`src/rtl/fir_pkg.sv`:
```
// Shared definitions for the FIR output writer: default widths, frame geometry,
// state encoding and a saturating counter helper.
package fir_pkg;

    localparam int IN_W_DEF  = 22;
    localparam int OUT_W_DEF = 12;
    localparam int SHIFT_DEF = 10;
    localparam int FILL_DEF  = 6;
    localparam int FRAME_LEN = 256;
    localparam int ADDR_W    = 8;

    typedef enum logic [1:0] {
        ST_IDLE  = 2'd0,
        ST_FILL  = 2'd1,
        ST_WRITE = 2'd2,
        ST_DONE  = 2'd3
    } state_e;

    function automatic logic [7:0] sat_inc8(input logic [7:0] v);
        return (v == 8'hFF) ? v : v + 8'd1;
    endfunction

endpackage

```
`src/rtl/fir_round_sat.sv`:
```
// Combinational quantiser: round-half-up right shift, then clamp to the signed
// OUT_W range. clip_o flags samples that needed clamping.
module fir_round_sat
    import fir_pkg::*;
#(
    parameter int IN_W  = IN_W_DEF,
    parameter int OUT_W = OUT_W_DEF,
    parameter int SHIFT = SHIFT_DEF
) (
    input  logic [IN_W-1:0]  x_i,
    output logic [OUT_W-1:0] q_o,
    output logic             clip_o
);

    localparam logic [IN_W:0]        HALF  = (IN_W+1)'(1) << (SHIFT-1);
    localparam logic signed [IN_W:0] MAX_V = (IN_W+1)'((2**(OUT_W-1)) - 1);
    localparam logic signed [IN_W:0] MIN_V = (IN_W+1)'(-(2**(OUT_W-1)));

    logic signed [IN_W:0] sum;
    logic signed [IN_W:0] shifted;

    // One extra bit so the rounding offset can never overflow the sum
    assign sum     = $signed({x_i[IN_W-1], x_i} + HALF);
    assign shifted = sum >>> SHIFT;

    always_comb begin
        q_o    = shifted[OUT_W-1:0];
        clip_o = 1'b0;
        if (shifted > MAX_V) begin
            q_o    = MAX_V[OUT_W-1:0];
            clip_o = 1'b1;
        end else if (shifted < MIN_V) begin
            q_o    = MIN_V[OUT_W-1:0];
            clip_o = 1'b1;
        end
    end

endmodule

```
`src/rtl/fir_out_writer.sv`:
```
// Writes one 256-sample frame of quantised FIR output into the result memory,
// skipping the filter fill cycles after start.
//
//   state    | meaning
//   ST_IDLE  | waiting for start
//   ST_FILL  | counting down filter pipeline fill cycles
//   ST_WRITE | one memory write per cycle, addresses 0..255
//   ST_DONE  | release memory strobes, pulse done
module fir_out_writer
    import fir_pkg::*;
#(
    parameter int IN_W  = IN_W_DEF,
    parameter int OUT_W = OUT_W_DEF,
    parameter int SHIFT = SHIFT_DEF,
    parameter int FILL  = FILL_DEF
) (
    input  logic              clk,
    input  logic              rstn,
    input  logic              start,
    input  logic              stop,
    input  logic [IN_W-1:0]   din,
    output logic              NWRT,
    output logic              NCE,
    output logic [7:0]        ADDR,
    output logic [OUT_W-1:0]  DO,
    output logic              busy,
    output logic              done,
    output logic [7:0]        sat_cnt
);

    state_e             state_q;
    logic [7:0]         fill_cnt_q;
    logic [7:0]         wr_cnt_q;
    logic               nwrt_q;
    logic               nce_q;
    logic [7:0]         addr_q;
    logic [OUT_W-1:0]   do_q;
    logic               busy_q;
    logic               done_q;
    logic [7:0]         sat_cnt_q;

    logic [OUT_W-1:0]   q_d;
    logic               clip_d;

    fir_round_sat #(
        .IN_W  (IN_W),
        .OUT_W (OUT_W),
        .SHIFT (SHIFT)
    ) u_round_sat (
        .x_i    (din),
        .q_o    (q_d),
        .clip_o (clip_d)
    );

    always_ff @(posedge clk or negedge rstn) begin
        if (!rstn) begin
            state_q    <= ST_IDLE;
            fill_cnt_q <= '0;
            wr_cnt_q   <= '0;
            nwrt_q     <= 1'b1;
            nce_q      <= 1'b1;
            addr_q     <= '0;
            do_q       <= '0;
            busy_q     <= 1'b0;
            done_q     <= 1'b0;
            sat_cnt_q  <= '0;
        end else begin
            done_q <= 1'b0;
            if (stop) begin
                state_q <= ST_IDLE;
                nwrt_q  <= 1'b1;
                nce_q   <= 1'b1;
                busy_q  <= 1'b0;
            end else begin
                case (state_q)
                    ST_IDLE: begin
                        if (start) begin
                            state_q    <= ST_FILL;
                            fill_cnt_q <= 8'(FILL - 1);
                            sat_cnt_q  <= '0;
                            busy_q     <= 1'b1;
                        end
                    end
                    ST_FILL: begin
                        if (fill_cnt_q == 8'd0) begin
                            state_q  <= ST_WRITE;
                            wr_cnt_q <= '0;
                        end else begin
                            fill_cnt_q <= fill_cnt_q - 8'd1;
                        end
                    end
                    ST_WRITE: begin
                        do_q     <= q_d;
                        addr_q   <= wr_cnt_q;
                        nwrt_q   <= 1'b0;
                        nce_q    <= 1'b0;
                        wr_cnt_q <= wr_cnt_q + 8'd1;
                        if (clip_d) begin
                            sat_cnt_q <= sat_inc8(sat_cnt_q);
                        end
                        // Address 255 is the last write of the frame
                        if (wr_cnt_q == 8'(FRAME_LEN - 1)) begin
                            state_q <= ST_DONE;
                            busy_q  <= 1'b0;
                        end
                    end
                    ST_DONE: begin
                        nwrt_q  <= 1'b1;
                        nce_q   <= 1'b1;
                        done_q  <= 1'b1;
                        state_q <= ST_IDLE;
                    end
                    default: state_q <= ST_IDLE;
                endcase
            end
        end
    end

    assign NWRT    = nwrt_q;
    assign NCE     = nce_q;
    assign ADDR    = addr_q;
    assign DO      = do_q;
    assign busy    = busy_q;
    assign done    = done_q;
    assign sat_cnt = sat_cnt_q;

endmodule

```
`config.mk`:
```
export PLATFORM = ihp-sg13g2
export DESIGN_NAME = fir_out_writer
export DESIGN_NICKNAME = d
export VERILOG_FILES = /design/src/rtl/fir_pkg.sv /design/src/rtl/fir_round_sat.sv /design/src/rtl/fir_out_writer.sv
export SDC_FILE = /design/constraint.sdc
export NUM_CORES = 1
export LEC_CHECK = 0
export BUFFER_PORTS_ARGS = -buffer_cell sg13g2_buf_2
export CORE_MARGIN = 17
export CORE_UTILIZATION = 55
export DETAILED_ROUTE_END_ITERATION = 16
export PLACE_DENSITY = 0.84
export SYNTH_ARGS = -nofsm -noshare
export SYNTH_HDL_FRONTEND = slang
export SYNTH_SLANG_ARGS = --single-unit
```
`constraint.sdc`:
```
create_clock -name clk -period 1.6 [get_ports clk]
set_clock_uncertainty 0.15 [all_clocks]
set_input_delay 0.08 -clock clk [delete_from_list [all_inputs] [get_ports clk]]
set_output_delay 0.08 -clock clk [all_outputs]
set_load 0.02 [all_outputs]
```
* After elaboration in Yosys (flattened, before gate mapping)
Cells that the tools add are included.
Widths: inputs -> output; s select.
** Word-level totals
- Bits in latches :: 0
- Logic and storage cells :: 68
- Memories kept :: 0
- ROM bits :: 0
- RAM bits :: 0
- Flip-flop bits (word level) :: 49
** Operators by class
- Equal/unequal tests :: 13
- Shift operators :: 0
- Multiply operators :: 0
- Divide/modulo/power cells :: 0
- Bitwise logic cells :: 1
- Reduce and logical (&&, ||, !) cells :: 13
- Mux-type cells :: 26
- $add $sub $neg :: 4
- $lt $le $gt $ge :: 2
** Operators by type and width (count)
- $mux 8 :: 6
- $pmux 8 s2 :: 3
- $mux 12 :: 2
- $add 22x11->23 const B :: 1
- $add 8x1->8 const B :: 2
- $eq 8x8->1 const B :: 2
- $gt 13x12->1 const B :: 1
- $lt 13x12->1 const B :: 1
- $ne 2x2->1 const B :: 5
- $ne 3x3->1 const B :: 3
- $reduce_and 3->1 :: 3
- $logic_not 8->1 :: 1
- $mux 1 :: 8
- $mux 2 :: 4
- $pmux 2 s4 :: 1
- $sub 8x1->8 const B :: 1
- $reduce_bool 2->1 :: 3
- $reduce_bool 3->1 :: 2
- $reduce_and 5->1 :: 1
- $eq 2x2->1 const B :: 2
- $pmux 1 s2 :: 2
- $reduce_and 4->1 :: 1
- $eq 2x1->1 const B :: 1
- $logic_not 2->1 :: 1
- 2 further kinds :: 2

* Logic depth before layout (Yosys ltp)
Gate-level depths: netlist of run 1.
- Depth in word-level cells :: 6
- Gate-level depth with buffers :: 7

* Modules after synthesis
From an unflattened synthesis of run 1, not the netlist that was laid out.
** Second synthesis, totals
- Cells, all modules :: 269
- Area, all modules :: 4608.4 um2
** By module, submodules not included
- fir_out_writer :: instances 1, cells each 223, area each 4154.8 um2
- fir_round_sat :: instances 1, cells each 46, area each 453.6 um2

* Worst setup path after synthesis of run 1
No wires, ideal clock.
- Kind :: input -> register
- Start point :: input port din[10]
- End point :: register sat_cnt_q[5] (netlist: sat_cnt[5])
- Library setup time :: 0.122 ns
- Buffers on the path :: 0
- Stages :: 5
- Path slack :: 0.304 ns
- Arrival :: 1.024 ns
- Cells stage by stage :: nand3_1 nor4_2 and4_2 nor2b_2 o21ai_1
** Between the ends
- Cells in the longest elaborated chain, start to end :: 6
** RTL lines
- start, declared :: line fir_out_writer.sv:21 : input logic [IN_W-1:0] din,
- $add 22x11->23 (*) :: line fir_round_sat.sv:23 : assign sum = $signed({x_i[IN_W-1], x_i} + HALF);
- $lt 13x12->1 :: line fir_round_sat.sv:32 : end else if (shifted < MIN_V) begin
- $mux 1 :: line fir_round_sat.sv:32
- $mux 1 (*) :: line fir_round_sat.sv:29 : if (shifted > MAX_V) begin
- $ne 2x2->1 (no source line) (*)
- $reduce_and 5->1 (no source line) (*)
- end signal, assigned :: line fir_out_writer.sv:99 : sat_cnt_q <= sat_inc8(sat_cnt_q);
- end, declared :: line fir_out_writer.sv:40 : logic [7:0] sat_cnt_q;
Every way passes the cells marked *; elsewhere a longest branch is shown, timed or not.
A chain may end at the register's enable or synchronous reset.

* Worst setup path after layout of run 1
- Start point :: input port din[21]
- End point :: register sat_cnt_q[7] (netlist: sat_cnt[7])
Same word-level chain as after synthesis.

==> results.sh, run 1 <==
export IMPL_ys_ff_latch=49
export IMPL_dr_wl_metal3_mm=3.45
export IMPL_dp_cells=328
export IMPL_fin_cells=358
export IMPL_final_setup_tns_ps=0
export IMPL_portBuffers=48
export IMPL_endpoint_kind="flip-flop"
export IMPL_yosys_area_share_simple_pct=22.5
export IMPL_grt_use_total_pct=7.95
export IMPL_status="finished clean"
export IMPL_routed_via_density=6.28
export IMPL_setup_viol=0
export IMPL_drt_iter0_markers=174
export IMPL_grt_pass1_wl_mm=14.0
export IMPL_netlist_instances=268
export IMPL_cts_buffer_depth=2
export IMPL_synth_comb_area_leader="simple AND/OR/NAND/NOR gates"
export IMPL_worst_path_max_fanout=8
export IMPL_antenna_found_initial=0
export IMPL_power_density_nw_per_um2=486
export IMPL_start_util_pct=57.7
export IMPL_worstMarginPinSlew_ps=322
export IMPL_overflow=0
export IMPL_place_area_sq_um=5030
export IMPL_ctsResizeCount=0
export IMPL_synthXorXnorAreaFrac_pct=1.93
export IMPL_drc=0
export IMPL_cts_buffers=9
export IMPL_die_y_um=124
export IMPL_die_w_um=124
export IMPL_clock_sinks=49
export IMPL_fin_ws_ps=77.0
export IMPL_final_common_cell="buf_2"
export IMPL_clock_latency_ps=230
export IMPL_critPathKind="input pin to flip-flop"
export IMPL_drtPass1Iterations=4
export IMPL_cap_violations=0
export IMPL_core_sq_um=7800
export IMPL_h_tree_depth=3
export IMPL_timing_final_hold_violations=0
export IMPL_cts_setup_buffers=0
export IMPL_syn_to_final_growth_pct=20.7
export IMPL_arrival_ps=1470
export IMPL_finalCritPeriodShare_pct=95.2
export IMPL_wl_mm=8.64
export IMPL_final_area_sq_um=5430
export IMPL_synth_mux_area_share_pct=4.43
export IMPL_hpwl_mm=6.04
export IMPL_layout_common_cells="buf_2 (50), dfrbpq_1 (49), o21ai_1 (26)"
export IMPL_hold_path_class="input pin to flip-flop"
export IMPL_dr_max_layer_used="Metal5"
export IMPL_fp_row_count=23
export IMPL_cp_data_required_time_ps=1550
export IMPL_grt_start_max_net_pins=9
export IMPL_tritoncts="built"
export IMPL_fmax_mhz=657
export IMPL_synth_area_sq_um=4500
export IMPL_crit_path_start_kind="input pin"
export IMPL_syn_avg_cell_area_sq_um=16.8
export IMPL_diodes=0
export IMPL_grt_pass1_vias=2207
export IMPL_fin_nets=379
export IMPL_avgRoutedWirePerCell_um=24.1
export IMPL_max_slew_margin_rel_pct=87.2
export IMPL_hold_buffers=14
export IMPL_root_buffer="buf_4"
export IMPL_drv_fanout=0
export IMPL_ios=58
export IMPL_well_tap_count=0
export IMPL_synth_warnings=1
export IMPL_rsz0062_at_grt="no"
export IMPL_gp_congestion=0.477
export IMPL_cp_top_family="buffers and inverters"
export IMPL_power_total_mw=2.64
export IMPL_cts_clk_slew_worst_paths_ps=50
export IMPL_ys_types=28
export IMPL_worst_path_max_delay_cell="dlygate4sd3_1"
export IMPL_critPathBufInv=3
export IMPL_die_area_sq_um=15500
export IMPL_yosysSeqAreaShare_pct=53.3
export IMPL_preCtsSetupSlack_ps=246
export IMPL_drive_gt1_share_pct=17.6
export IMPL_via_count=2249
export IMPL_ant_nets=0
export IMPL_path_cells="dlygate4sd3_1 > buf_2 > nand3b_1 > nor4_2 > buf_1 > nand3_1 > or2_1 > a22oi_1"
export IMPL_drv_slew=0
export IMPL_static_leakage_power_nw=180
export IMPL_drt_metal2_wl_mm=4.54
export IMPL_syn_nets=294
export IMPL_wl_metal4_um=635
export IMPL_peakVddDrop_v=0.00594
export IMPL_synth_compound_area_share_pct=14.1
export IMPL_cp_slowest_stage_delay_ps=360
export IMPL_min_period_ps=1520
sequential cells by signal, summed over array words and instances (netlist names):
name,count
wr_cnt_q,8
sat_cnt,8
DO,12
done,1
ADDR,8
fill_cnt_q,8
state_q,2
busy,1
NCE,1
synthesized netlist by cell type:
library cell / count / area share [%]
nand3_1: 15 / 3.0
nor4_2: 1 / 0.48
and4_1: 2 / 0.64
nor2b_2: 1 / 0.28
o21ai_1: 26 / 5.2
nor3_1: 11 / 2.2
a21oi_1: 18 / 3.6
nand3b_1: 3 / 0.85
nand2_1: 25 / 4.0
inv_1: 18 / 2.2
or2_1: 2 / 0.40
nand2b_1: 8 / 1.6
or4_1: 1 / 0.32
mux2_1: 11 / 4.4
nor4_1: 2 / 0.48
a21o_1: 5 / 1.4
dfrbpq_1: 49 / 53
xor2_1: 2 / 0.64
buf_1: 10 / 1.6
nor2_1: 17 / 2.7
and3_1: 3 / 0.85
a22oi_1: 9 / 2.2
a221oi_1: 5 / 1.6
xnor2_1: 4 / 1.3
and2_1: 6 / 1.2
nand4_1: 8 / 1.9
nor2b_1: 5 / 1.0
and4_2: 1 / 0.36
metrics by stage:
step,hold slack [ps],utilization [%]
finish,19.4,69.6
global route,13.8,69.6
CTS,1.71,69.6
detailed placement,114,64.5
global placement,114,64.5
floorplan,27.0,-
cell type report:
cell class	count	area, sq um
flip-flops and latches	49	2400
fillers	370	2370
multi-input cells	191	1930
repair buffers	84	835
clock buffers	9	131
inverters	18	98.0
clock inverters	7	38.1
worst min-delay path, stage by stage:
cell and delay (ps):
buf_2 80, xor2_1 70, o21ai_1 90, o21ai_1 50
per-layer routing:
layer | GRT usage [%] | vias up
Metal1 | - | 1161
Metal2 | 22.5 | 975
Metal3 | 10.9 | 109
Metal4 | 0 | 4
Metal5 | 0 | -
kinds of logic (layout without fill, tap and decap cells):
| family | count (synthesis) | after routing |
|---|---|---|
| AOI/OAI and AO/OA | 63 | 63 |
| and+or+nand+nor | 111 | 111 |
| DFF | 49 | 49 |
| buffers and inverters | 28 | 118 |
| xor gates and xnor gates | 6 | 6 |
| muxes | 11 | 11 |
report_power, final:
group	internal (mW)	switching [mW]
Combinational	0.139	0.181
Clock	0.221	0.274
Sequential	1.78	0.0446
Total	2.14	0.500
worst paths after layout:
| check | start | endpoint | slack (ps) | cells past startpoint |
|---|---|---|---|---|
| max reg2reg | fill_cnt_q[0] | wr_cnt_q[5] | 260 | 5 |
| min in group asynchronous | rstn | NCE | 310 | 2 |
| min reg2reg | ADDR[6] | ADDR[6] | 140 | 2 |
| min | din[10] | DO[0] | 20 | 4 |
| max in group asynchronous | rstn | ADDR[0] | 540 | 4 |
| max | din[21] | sat_cnt[7] | 80 | 8 |
No activity file was read; power rests on OpenSTA's default activity.
==> inputs of run 2 (changes only) <==
--- a/config.mk
+++ b/config.mk
@@ -6,6 +6,7 @@
 export NUM_CORES = 1
 export LEC_CHECK = 0
 export BUFFER_PORTS_ARGS = -buffer_cell sg13g2_buf_2
+export CORE_ASPECT_RATIO = 0.8
 export CORE_MARGIN = 17
 export CORE_UTILIZATION = 55
 export DETAILED_ROUTE_END_ITERATION = 16
==> results.sh, run 2 (same netlist as run 1, synthesis figures left out) <==
export IMPL_fin_ws_ps=58.0
export IMPL_hold_path_class="input pin to flip-flop"
export IMPL_worst_path_max_fanout=6
export IMPL_endpoint_kind="flip-flop"
export IMPL_fin_util_pct=72.8
export IMPL_hpwl_mm=6.34
export IMPL_die_w_um=135
export IMPL_arrival_ps=1490
export IMPL_root_buffer="buf_4"
export IMPL_worst_path_max_delay_cell="dlygate4sd3_1"
export IMPL_wl_mm=8.97
export IMPL_max_slew_margin_rel_pct=86.0
export IMPL_h_tree_depth=3
export IMPL_drv_slew=0
export IMPL_r2r_start="wr_cnt_q[0]"
export IMPL_drt_iter0_markers=175
export IMPL_core_sq_um=7620
export IMPL_final_area_sq_um=5540
export IMPL_grt_use_total_pct=8.17
export IMPL_rr_endpoint="state_q[0]"
export IMPL_routed_via_density=6.24
export IMPL_cpMostUsedCell="buf_2"
export IMPL_overflow=0
export IMPL_whs_endpoint="DO[0]"
export IMPL_p_int_mw=2.16
export IMPL_r2r_setup_slack_ps=130
export IMPL_fmax_mhz=649
export IMPL_drv_fanout=0
export IMPL_fin_nets=386
export IMPL_path_cells="dlygate4sd3_1 > buf_2 > nand3b_1 > nor4_2 > buf_2 > nand3_1 > or2_1 > a22oi_1"
export IMPL_setup_viol=0
export IMPL_multiInputGateArea_sq_um=1940
export IMPL_via_count=2277
export IMPL_clock_latency_ps=230
export IMPL_cts_clk_slew_worst_paths_ps=50
export IMPL_clock_power_share_pct=18.5
export IMPL_use_metal2_pct=20.8
export IMPL_grt_pass1_vias=2345
export IMPL_drc=0
export IMPL_antenna_found_initial=0
export IMPL_min_from="din[9]"
export IMPL_diodes=0
export IMPL_fin_cells=365
export IMPL_power_switching_share_pct=18.8
export IMPL_preCtsSetupSlack_ps=217
export IMPL_comb_power_share_pct=12.7
export IMPL_final_setup_tns_ps=0
export IMPL_power_density_nw_per_um2=479
export IMPL_cp_slowest_stage_delay_ps=370
export IMPL_drtPass1Iterations=4
export IMPL_layout_common_cells="buf_2 (51), dfrbpq_1 (49), o21ai_1 (26)"
export IMPL_ff_latch_area_sq_um=2400
export IMPL_static_leakage_power_nw=162
export IMPL_ant_nets=0
export IMPL_dp_cells=330
export IMPL_syn_to_final_growth_pct=23.2
export IMPL_clock_sinks=49
export IMPL_place_area_sq_um=5060
export IMPL_reg2reg_depth=5
export IMPL_cts_buffer_depth=2
export IMPL_portBuffers=48
export IMPL_finalCritPeriodShare_pct=96.4
export IMPL_cp_data_required_time_ps=1550
export IMPL_drive_gt1_share_pct=18.4
export IMPL_timing_final_hold_violations=0
export IMPL_die_area_sq_um=15500
export IMPL_grt_start_max_net_pins=9
export IMPL_status="finished clean"
export IMPL_power_total_mw=2.65
export IMPL_metal4_usage_pct=0.155
export IMPL_cp_top_family="simple AND/OR/NAND/NOR gates"
export IMPL_pwr_share_seq_pct=68.8
export IMPL_busiest_layer="Metal2"
export IMPL_hold_worst_slack_ps=17.5
export IMPL_gp_congestion=0.484
export IMPL_hold_depth=4
export IMPL_start_util_pct=59.1
export IMPL_n_fill_cell=360
export IMPL_well_tap_count=0
export IMPL_critPathBufInv=3
export IMPL_fp_row_count=20
export IMPL_largest_reg_flops=12
export IMPL_worstMarginPinSlew_ps=352
export IMPL_critPathKind="input pin to flip-flop"
export IMPL_grt_pass1_wl_mm=14.3
export IMPL_die_y_um=115
export IMPL_crit_path_start_kind="input pin"
export IMPL_globalRoutemetal3Util_pct=12.7
export IMPL_cts_buffers=9
export IMPL_rsz0062_at_grt="no"
export IMPL_tritoncts="built"
export IMPL_avgRoutedWirePerCell_um=24.6
export IMPL_ios=58
export IMPL_final_common_cell="buf_2"
export IMPL_cap_violations=0
export IMPL_peakVddDrop_v=0.00358
export IMPL_min_period_ps=1540
export IMPL_p_sw_mw=0.498
## run 2: cell count changes in the layout (fill, tap and decap cells not counted), sizes merged
cell,delta
buf,+2
dlygate4sd3,+5
## run 2: area by class of cell
cell class,count,share of cell area (%)
Clock buffer,9,2.36
Sequential cell,49,43.3
Timing Repair Buffer,91,17.0
Clock inverter,7,0.687
Inverter,18,1.77
Multi-Input combinational cell,191,34.9
## run 2: metal layers
metal | routed length (um) | share of wire [%]
Metal4 | 412 | 4.6
Metal5 | 0 | 0
Metal3 | 3940 | 44
Metal2 | 4620 | 51
## run 2: how the worst max path moves through the flow
stage / from / end / cells after the start
after global routing: wr_cnt_q[0] / state_q[0] / 5
after detailed placement: din[14] / sat_cnt[7] / 7
after floorplan: din[10] / sat_cnt[5] / 5
after global placement: din[14] / sat_cnt[5] / 6
after CTS: stop / DO[11] / 8
final: din[21] / sat_cnt[7] / 8
## run 2: power by group through the flow
| stage | Combinational (mW) | Clock (mW) | Sequential, mW |
|---|---|---|---|
| finish | 0.336 | 0.491 | 1.83 |
| CTS | 0.331 | 0.504 | 1.83 |
| floorplan | 0.118 | 0 | 1.88 |
| global route | 0.369 | 0.548 | 1.84 |
| detailed placement | 0.292 | 0 | 1.85 |
| global placement | 0.287 | 0 | 1.84 |
## run 2: tightest hold or removal path, cell delays in order
cell	delay (ps)
buf_2	80
xor2_1	80
o21ai_1	90
o21ai_1	40
## run 2: timing repair
item | in CTS | in global routing
gates resized for setup | 0 | 2
setup buffers | 0 | 0
hold buffers | 19 | 0
setup endpoints to repair | 0 | 2
hold endpoints to repair | 17 | 0
==> inputs of run 3 (changes only) <==
--- a/config.mk
+++ b/config.mk
@@ -6,9 +6,11 @@
 export NUM_CORES = 1
 export LEC_CHECK = 0
 export BUFFER_PORTS_ARGS = -buffer_cell sg13g2_buf_2
+export CELL_PAD_IN_SITES_DETAIL_PLACEMENT = 1
+export CELL_PAD_IN_SITES_GLOBAL_PLACEMENT = 2
 export CORE_ASPECT_RATIO = 0.8
 export CORE_MARGIN = 17
-export CORE_UTILIZATION = 55
+export CORE_UTILIZATION = 36
 export DETAILED_ROUTE_END_ITERATION = 16
 export PLACE_DENSITY = 0.84
 export SYNTH_ARGS = -nofsm -noshare
==> results.sh, run 3 (same netlist as run 1, synthesis figures left out) <==
export IMPL_syn_to_final_growth_pct=22.8
export IMPL_status="finished clean"
export IMPL_overflow=0
export IMPL_root_buffer="buf_4"
export IMPL_dp_cells=335
export IMPL_p_int_mw=2.15
export IMPL_fin_util_pct=47.0
export IMPL_crit_path_start_kind="input pin"
export IMPL_pwr_share_seq_pct=68.8
export IMPL_cts_buffer_depth=2
export IMPL_routed_via_density=5.88
export IMPL_clock_latency_ps=240
export IMPL_setup_viol=0
export IMPL_place_area_sq_um=5080
export IMPL_finalCritPeriodShare_pct=94.4
export IMPL_ant_nets=0
export IMPL_power_switching_share_pct=19.0
export IMPL_layout_common_cells="buf_2 (50), dfrbpq_1 (49), buf_1 (28)"
export IMPL_drive_gt1_share_pct=17.1
export IMPL_die_y_um=134
export IMPL_final_common_cell="buf_2"
export IMPL_drc=0
export IMPL_critPathKind="input pin to flip-flop"
export IMPL_wl_metal4_um=3
export IMPL_core_sq_um=11700
export IMPL_worst_path_max_fanout=4
export IMPL_grt_pass1_vias=2390
export IMPL_fin_ws_ps=90.4
export IMPL_cts_clk_slew_worst_paths_ps=50
export IMPL_grt_start_max_net_pins=9
export IMPL_final_setup_tns_ps=0
export IMPL_drv_slew=0
export IMPL_preCtsSetupSlack_ps=191
export IMPL_timing_final_hold_violations=0
export IMPL_max_slew_margin_rel_pct=86.4
export IMPL_avgRoutedWirePerCell_um=25.1
export IMPL_hpwl_mm=7.07
export IMPL_peakVddDrop_v=0.00634
export IMPL_gp_congestion=0.517
export IMPL_comb_power_share_pct=12.2
export IMPL_r2r_setup_slack_ps=120
export IMPL_clock_sinks=49
export IMPL_grt_pass1_wl_mm=14.9
export IMPL_grt_use_total_pct=6.05
export IMPL_drt_metal2_wl_mm=5.00
export IMPL_arrival_ps=1490
export IMPL_drt_iter0_markers=96
export IMPL_fin_nets=389
export IMPL_drtPass1Iterations=4
export IMPL_clock_power_share_pct=19.0
export IMPL_start_util_pct=38.3
export IMPL_fmax_mhz=662
export IMPL_worstMarginPinSlew_ps=340
export IMPL_min_period_ps=1510
export IMPL_drv_fanout=0
export IMPL_cap_violations=0
export IMPL_largest_reg_flops=12
export IMPL_ios=58
export IMPL_tritoncts="built"
export IMPL_fin_cells=368
export IMPL_endpoint_kind="flip-flop"
export IMPL_cp_data_required_time_ps=1580
export IMPL_power_density_nw_per_um2=480
export IMPL_rsz0062_at_grt="no"
export IMPL_well_tap_count=0
export IMPL_dr_wl_metal3_mm=4.25
export IMPL_static_leakage_power_nw=383
export IMPL_p_sw_mw=0.504
export IMPL_h_tree_depth=3
export IMPL_wl_mm=9.26
export IMPL_die_w_um=159
export IMPL_portBuffers=48
export IMPL_diodes=0
export IMPL_die_area_sq_um=21300
export IMPL_cts_buffers=9
export IMPL_via_count=2163
export IMPL_fp_row_count=25
export IMPL_antenna_found_initial=0
export IMPL_final_area_sq_um=5530
export IMPL_hold_path_class="input pin to flip-flop"
==> run 3: per-stage QoR <==
step                      hold slack, ps  power [mW]
after floorplan                     27.0        2.00
after global placement               105        2.14
after detailed placement             105        2.15
after CTS                          0.151        2.67
after global routing                14.4        2.76
final                               18.1        2.65
==> run 3: per-layer routing <==
layer | global-route usage [%] | vias to the layer above | part of all wire, %
Metal2 | 14.7 | 973 | 54
Metal4 | 0 | 0 | 0.032
Metal1 | - | 1185 | -
Metal3 | 10.1 | 5 | 46
Metal5 | 0 | - | 0
==> run 3: cell type report <==
| class | count | area [sq um] |
|---|---|---|
| Timing Repair Buffer | 94 | 918 |
| Inverter | 18 | 98.0 |
| Multi-Input combinational cell | 191 | 1940 |
| Fill cell | 808 | 6220 |
| Clock inverter | 7 | 38.1 |
| Sequential cell | 49 | 2400 |
| Clock buffer | 9 | 131 |
==> run 3: power groups by stage <==
stage	registers [mW]	logic (mW)	clock network (mW)
final	1.82	0.324	0.503
after floorplan	1.88	0.118	0
after global placement	1.84	0.297	0
after CTS	1.82	0.326	0.516
after global routing	1.83	0.359	0.567
after detailed placement	1.85	0.300	0
==> run 3: final timing paths <==
check	endpoint	start	cells past startpoint
min in group asynchronous	sat_cnt[0]	rstn	2
max	DO[10]	din[10]	8
max reg2reg	state_q[0]	wr_cnt_q[0]	5
max in group asynchronous	wr_cnt_q[3]	rstn	4
min	DO[2]	din[12]	4
min reg2reg	DO[2]	DO[2]	2
==> run 3: what timing repair did <==
action / CTS / global route
hold endpoints to repair: 16 / 1
hold buffers: 15 / 1
setup buffers: 0 / 1
gates resized for setup: 0 / 1
endpoints found under the setup margin: 0 / 1
==> run 3: critical path, cell delays in order <==
cell and delay [ps]:
dlygate4sd3_1 360, buf_2 100, nand3_1 140, buf_1 140, nor3_1 270, and4_1 230
nor3_1 50, a21o_1 110
